<file path="config.mk">
export PLATFORM = ihp-sg13g2
export DESIGN_NAME = stopwatch_counter
export DESIGN_NICKNAME = d
export VERILOG_FILES = /design/src/rtl/stopwatch_counter.sv
export SDC_FILE = /design/constraint.sdc
export NUM_CORES = 1
export LEC_CHECK = 0
export ABC_AREA = 1
export ABC_CLOCK_PERIOD_IN_PS = 2000
export BUFFER_PORTS_ARGS = -buffer_cell sg13g2_buf_2
export CELL_PAD_IN_SITES_DETAIL_PLACEMENT = 0
export CELL_PAD_IN_SITES_GLOBAL_PLACEMENT = 1
export CORE_MARGIN = 20
export CORE_UTILIZATION = 50
export CTS_BUF_LIST = sg13g2_buf_8 sg13g2_buf_16
export CTS_CLUSTER_DIAMETER = 80
export DETAILED_ROUTE_END_ITERATION = 8
export PLACE_DENSITY_LB_ADDON = 0.1
export SLEW_MARGIN = 10
export SYNTH_ARGS = -nofsm -noshare
export SYNTH_HDL_FRONTEND = slang
export SYNTH_SLANG_ARGS = --single-unit
</file>
<file path="constraint.sdc">
create_clock -name clk -period 2 [get_ports clk]
set_input_delay 0.2 -clock clk [delete_from_list [all_inputs] [get_ports clk]]
set_output_delay 0.2 -clock clk [all_outputs]
set_load 0.05 [all_outputs]
</file>
<file path="src/rtl/stopwatch_counter.sv">
// stopwatch_counter: prescaled mm:ss.hh BCD stopwatch with lap-freeze display and rollover pulse
module stopwatch_counter #(
  parameter int DIV_COUNT = 100000
) (
  input  logic        clk,
  input  logic        rst_n,
  input  logic        count_enable,
  input  logic        count_clear,
  input  logic        count_lap,
  output logic [23:0] live_bcd,
  output logic [23:0] disp_bcd,
  output logic        lap_active,
  output logic        wrap_pulse
);
  localparam int PW = $clog2(DIV_COUNT);
  typedef enum logic {LIVE, FROZEN} lap_state_t;
  lap_state_t state, state_d;
  logic [PW-1:0] presc, presc_d;
  logic [23:0] snap, snap_d, live_d, inc;
  logic lap_q, tick, carry, rise, fall;
  assign tick = count_enable && presc == PW'(DIV_COUNT - 1);
  assign rise = count_lap && !lap_q;
  assign fall = !count_lap && lap_q;
  // digit 0 is hundredths; sec_tens (3) and min_tens (5) roll over at 5, the rest at 9
  always_comb begin
    inc = live_bcd;
    carry = 1'b1;
    for (int i = 0; i < 6; i++) begin
      inc[4*i +: 4] = !carry ? live_bcd[4*i +: 4] :
                      live_bcd[4*i +: 4] == ((i == 3 || i == 5) ? 4'd5 : 4'd9) ? 4'd0 : live_bcd[4*i +: 4] + 4'd1;
      carry = carry && live_bcd[4*i +: 4] == ((i == 3 || i == 5) ? 4'd5 : 4'd9);
    end
  end
  always_comb begin
    state_d = count_clear ? LIVE :
              (state == LIVE && rise) ? FROZEN :
              (state == FROZEN && fall) ? LIVE : state;
    presc_d = (count_clear || tick) ? '0 : count_enable ? presc + 1'b1 : presc;
    live_d  = count_clear ? '0 : tick ? inc : live_bcd;
    snap_d  = count_clear ? '0 : (state == LIVE && rise) ? live_bcd : snap;
  end
  always_ff @(posedge clk) begin
    if (!rst_n) begin
      state      <= LIVE;
      presc      <= '0;
      live_bcd   <= '0;
      snap       <= '0;
      disp_bcd   <= '0;
      lap_q      <= 1'b0;
      lap_active <= 1'b0;
      wrap_pulse <= 1'b0;
    end else begin
      state      <= state_d;
      presc      <= presc_d;
      live_bcd   <= live_d;
      snap       <= snap_d;
      disp_bcd   <= state_d == FROZEN ? snap_d : live_d;
      lap_q      <= count_lap;
      lap_active <= state_d == FROZEN;
      wrap_pulse <= !count_clear && tick && carry;
    end
  end
endmodule

</file>
==> results.yml, run 1 <==
floorplan:
  io_pins: 55
  start_util_pct: 52.2
  dieArea_um2: 27500
  die_y_um: 166
  nWellTaps: 0
  design.core.area_um2: 15200
  std_cell_rows: 32
  die_w_um: 166
pwr:
  pwr-share-comb_pct: 4.8
  power_frac_seq_pct: 56.6
  power.share.clock_pct: 38.6
  powerDensity_nw_per_um2: 455
  p_leak_nw: 377
  netSwitchingFraction_pct: 15.8
  p_int_w: 0.00380
  peakVddDrop_mv: 40.2
  p_sw_w: 0.000712
global_routing:
  antenna_found_initial: 0
  grt_pass1_vias: 3889
  grt_start_max_net_pins: 17
  gr-total-overflow: 0
  grt_usage_pct: 7.59
  grt_first_pass_wirelength_mm: 24.2
route:
  wl_metal4_um: 366
  drtAntennaViolNets: 0
  top_layer_used: "Metal4"
  drt-initial-drc-count: 152
  first_pass_iters: 4
  wl_per_cell_um: 22.3
  metal3_wirelength_mm: 6.82
  vias: 3737
  wl_metal2_mm: 7.86
  route.detailed.drc: 0
  viasPerCell: 5.53
  drt-total-wl_mm: 15.1
clock_network:
  cts_sinks: 92
  cts_hold_buf: 0
  cts_tree: "built"
  clkTransAtPathRegs_ns: 0.03
  cts_root_buffer: "buf_8"
  clock_path_buffers: 2
  h-tree-depth: 4
  cts_buffers: 17
  clock_latency_ns: 0.29
  cts_resized: 0
  cts_setup_buffers: 0
sta:
  min_period_over_period_pct: 87.5
  finalSetupTns_ns: 0
  whs_ns: 0.0607
  slew_headroom_pct: 88.1
  max_freq_mhz: 571
  hold_viol: 0
  fanout_violations: 1
  min_period_ns: 1.75
  skew_ns: 0.00341
  final_max_slew_viol_count: 0
  worst_slew_pin_slew_ns: 0.299
  rsz0062_at_grt: "false"
  finalSetupViolCount: 0
synthesis:
  synth_area_leaders: "dfrbpq_1, nor2_1, o21ai_1"
  synth_warnings: 1
  yosysUniqueCellTypes: 25
  synthCells: 500
  avgSynthCellArea_um2: 15.9
  post-synth-top-area-cell: "dfrbpq_1"
  syn_area_um2: 7930
  synth-seq-cells: 92
  netlist.area_leader.share_pct: 56.8
  synth_seq_area_share_pct: 56.8
place:
  post_dp_cell_area_um2: 9160
  globalplace.congestion: 0.498
  port-buffer-count: 54
  hpwl_mm: 11.9
final_layout:
  drive_gt1_share_pct: 12.4
  syn2layout_area_growth_pct: 25.2
  final_cell_area_um2: 9930
  layout.nets: 679
  antenna_cells: 0
setup_path:
  crit_fanout: 7
  endpoint_kind: "register"
  crit_path_start_kind: "register"
  cp_data_required_time_ns: 2.16
  path_cells: "nand4_1 > nor2_1 > nand4_1 > nor3_2 > nand2_1 > nor2_1 > o21ai_1 > a21oi_1"
  crit_start: "live_bcd[4]"
  cp_slowest_stage_delay_ns: 0.27
  r2r-start: "live_bcd[4]"
  crit_type: "reg -> reg"
  ff2ff_path_depth: 8
  worstPathArrival_ns: 1.91
  cpMaxStageDelayCell: "dfrbpq_1"
hold_path:
  min_from: "count_lap"
  min_path_cells: 3
  hp-class: "in -> reg"
status:
  violations: "fanout limit"
  status: "complete, but fails checks"
run:
  drv_cap: 0
-- cell usage after synthesis, drive strengths merged --
master   n
nor3    38
a21oi   50
nand4   17
mux2     1
xnor2    5
nand2   35
and3     1
nor2    70
buf     22
nand3   26
tiehi    1
inv     54
a21o     3
dfrbpq  92
nor4     6
and2    23
nor2b    3
nand2b   2
o21ai   51
-- flip-flops by register name (all words and copies together) (netlist names) --
name,flops
snap,24
lap_q,1
presc,17
disp_bcd,24
wrap_pulse,1
lap_active,1
live_bcd,24
-- critical path, delay by kind of cell (launching register included) --
family	cells	cell delay [ns]
AND/OR/NAND/NOR	6	1.15
flip-flops	1	0.27
AO/OA/AOI/OAI	2	0.20
-- layer usage --
layer / global-route usage [%] / up-vias
Metal1: - / 2010
Metal2: 18.5 / 1648
Metal3: 12.5 / 79
Metal4: 0.0650 / 0
Metal5: 0 / -
-- stage by stage --
stage	util [%]	power (W)	worst slack, ns	instances
floorplan	-	0.00273	0.471	591
global placement	60.2	0.00279	0.370	655
detailed placement	60.2	0.00279	0.283	655
CTS	65.3	0.00455	0.270	676
global route	65.3	0.00464	0.0524	676
finish	65.3	0.00452	0.249	676
-- power groups by stage --
| stage | Clock (W) | Sequential, W | Combinational, W |
|---|---|---|---|
| floorplan | 0 | 0.00262 | 0.000105 |
| global placement | 0 | 0.00258 | 0.000212 |
| detailed placement | 0 | 0.00258 | 0.000213 |
| CTS | 0.00178 | 0.00256 | 0.000215 |
| global route | 0.00185 | 0.00256 | 0.000242 |
| finish | 0.00175 | 0.00256 | 0.000216 |
-- cell type report --
cell class                      count  area, um2
Fill cell                         803       5280
Clock inverter                      4       21.8
Inverter                           54        299
Clock buffer                       17        749
Multi-Input combinational cell    331       2960
Tie cell                           92        668
Timing Repair Buffer               86        726
Sequential cell                    92       4510
-- cell families after synthesis --
| group | count (synthesis) | synth area share (%) |
|---|---|---|
| muxes | 1 | 0.229 |
| buffers and inverters | 76 | 5.81 |
| AOI/OAI and AO/OA | 104 | 12.0 |
| xor gates and xnor gates | 5 | 0.915 |
| and+or+nand+nor | 221 | 24.1 |
| other | 1 | 0.0915 |
| DFF | 92 | 56.8 |
-- cell usage in the layout, fill, tap and decap left out, types with 30 or more instances in the layout --
master    Yosys  routed
a21oi_1      50      50
nand2_1      33      33
buf_2         1      56
tiehi         1      92
o21ai_1      51      51
buf_1        21      30
nor3_1       33      33
inv_1        53      57
dfrbpq_1     92      92
nor2_1       68      68
-- worst paths after layout --
check,endpoint,slack (ns)
setup reg to reg,disp_bcd[16],0.25
hold / removal,lap_q,0.06
setup / recovery,disp_bcd[16],0.25
hold reg to reg,snap[21],0.30
Note: power is estimated with default switching activity, not from simulation.
==> inputs of run 2 (changes only) <==
SETUP_SLACK_MARGIN = 0.4   (was default)
==> run 2 against run 1 <==
Against the previous run: non-clock buffer count is 23 higher; the flow still finishes with violations (fanout limit); utilization increased by 2.0 points; die area unchanged.
==> results.yml, run 2 (same netlist as run 1, synthesis figures left out) <==
pwr:
  powerDensity_nw_per_um2: 442
  p_int_w: 0.00381
  power_frac_seq_pct: 56.5
  netSwitchingFraction_pct: 15.9
  power.share.clock_pct: 38.7
  peakVddDrop_mv: 17.5
  p_sw_w: 0.000719
  pwr-share-comb_pct: 4.8
  p_leak_nw: 362
sta:
  fanout_violations: 1
  min_period_ns: 1.55
  hold_viol: 0
  rsz0062_at_grt: "true"
  min_period_over_period_pct: 77.4
  worst_slew_pin_slew_ns: 0.229
  max_freq_mhz: 646
  skew_ns: 0.00386
  setup_slack_ns: 0.451
  slew_headroom_pct: 90.9
  finalSetupTns_ns: 0
  finalSetupViolCount: 0
  final_max_slew_viol_count: 0
global_routing:
  grt_first_pass_wirelength_mm: 24.3
  antenna_found_initial: 0
  gr-total-overflow: 0
  grt_usage_pct: 7.61
  grt_start_max_net_pins: 17
  grt_pass1_vias: 3898
setup_path:
  crit_type: "reg -> reg"
  worstPathArrival_ns: 1.72
  rrSetupSlack_ns: 0.45
  crit_fanout: 4
  cp_data_required_time_ns: 2.17
  crit_path_start_kind: "register"
  endpoint_kind: "register"
place:
  hpwl_mm: 11.9
  dpl_worst_slack_ns: 0.283
  port-buffer-count: 54
  post_dp_cell_area_um2: 9160
  post-place-cells: 655
  globalplace.congestion: 0.498
final_layout:
  layout.nets: 702
  syn2layout_area_growth_pct: 29.0
  layout_common_cells: "tiehi, dfrbpq_1, nor2_1, buf_2, inv_1"
  antenna_cells: 0
  final_common_cell: "tiehi"
  final_cell_area_um2: 10200
  top_regs: "disp_bcd (24), live_bcd (24), snap (24)"
  final-instance-count-excl-fill: 699
  drive_gt1_share_pct: 16.7
route:
  route.detailed.drc: 0
  vias: 3832
  first_pass_iters: 4
  wl_metal2_mm: 8.05
  metal3_wirelength_mm: 6.99
  drt-total-wl_mm: 15.5
  drt-initial-drc-count: 153
  wl_metal4_um: 471
  wl_per_cell_um: 22.2
  drtAntennaViolNets: 0
  viasPerCell: 5.48
clock_network:
  h-tree-depth: 4
  cts_tree: "built"
  clock_latency_ns: 0.29
  cts_sinks: 92
  clkTransAtPathRegs_ns: 0.03
  cts_buffers: 17
  clock_path_buffers: 2
  cts_root_buffer: "buf_8"
  cts_hold_buf: 0
floorplan:
  die_w_um: 166
  die_y_um: 166
  design.core.area_um2: 15200
  io_pins: 55
  start_util_pct: 52.2
  std_cell_rows: 32
  nWellTaps: 0
  dieArea_um2: 27500
run:
  drv_cap: 0
status:
  status: "complete, but fails checks"
  violations: "fanout limit"
hold_path:
  hp-class: "in -> reg"
run 2: changes by cell type in the layout (fill, tap and decap cells not counted), sizes merged:
cell and change:
buf +23
run 2: layer usage:
metal / share of wire [%] / track usage (%) / vias up
Metal4: 3.0 / 0.0650 / 0
Metal2: 52 / 18.6 / 1705
Metal3: 45 / 12.5 / 75
Metal1: - / - / 2052
Metal5: 0 / 0 / -
run 2: critical path, cell delays in order, from the launching register on:
cell and delay [ns]:
dfrbpq_2 0.20, nand2_2 0.07, nor3_2 0.12, nand4_1 0.10, buf_2 0.11, nor3_2 0.13, nand4_1 0.15, buf_4 0.11
nor3_2 0.13, nand3_1 0.13, nand2_1 0.05, nand2_1 0.06, nor2b_2 0.05
run 2: path summary, 6_finish.rpt:
kind             start   endpoint  cells past startpoint
min          count_lap      lap_q                      3
max           presc[0]  presc[16]                     12
min reg2reg   snap[21]   snap[21]                      2
max reg2reg   presc[0]  presc[16]                     12
run 2: final cells by class:
type | count | area (um2)
timing repair buffer | 109 | 914
fill | 787 | 4980
clock buffer | 17 | 749
clock inverter | 4 | 21.8
inverter | 54 | 305
sequential | 92 | 4520
tie | 92 | 668
multi-input combinational | 331 | 3060
run 2: what timing repair did:
item | CTS | global route
pin swaps | 2 | 15
endpoints found under the setup margin | 16 | 33
setup buffers | 2 | 21
gates resized for setup | 1 | 27
endpoints found under the hold margin | 0 | 0
run 2: power by group through the flow:
stage	clock, W	combinational, W	sequential, W
floorplan	0	0.000105	0.00262
global placement	0	0.000212	0.00258
detailed placement	0	0.000213	0.00258
CTS	0.00178	0.000215	0.00256
global route	0.00185	0.000243	0.00256
finish	0.00175	0.000216	0.00256
run 2: stage by stage:
step,hold slack [ns],power (W),util (%)
after floorplan,0.269,0.00273,-
after global placement,0.280,0.00279,60.2
after detailed placement,0.293,0.00279,60.2
after CTS,0.0431,0.00455,65.5
after global routing,0.0412,0.00465,67.3
final,0.0603,0.00452,67.3
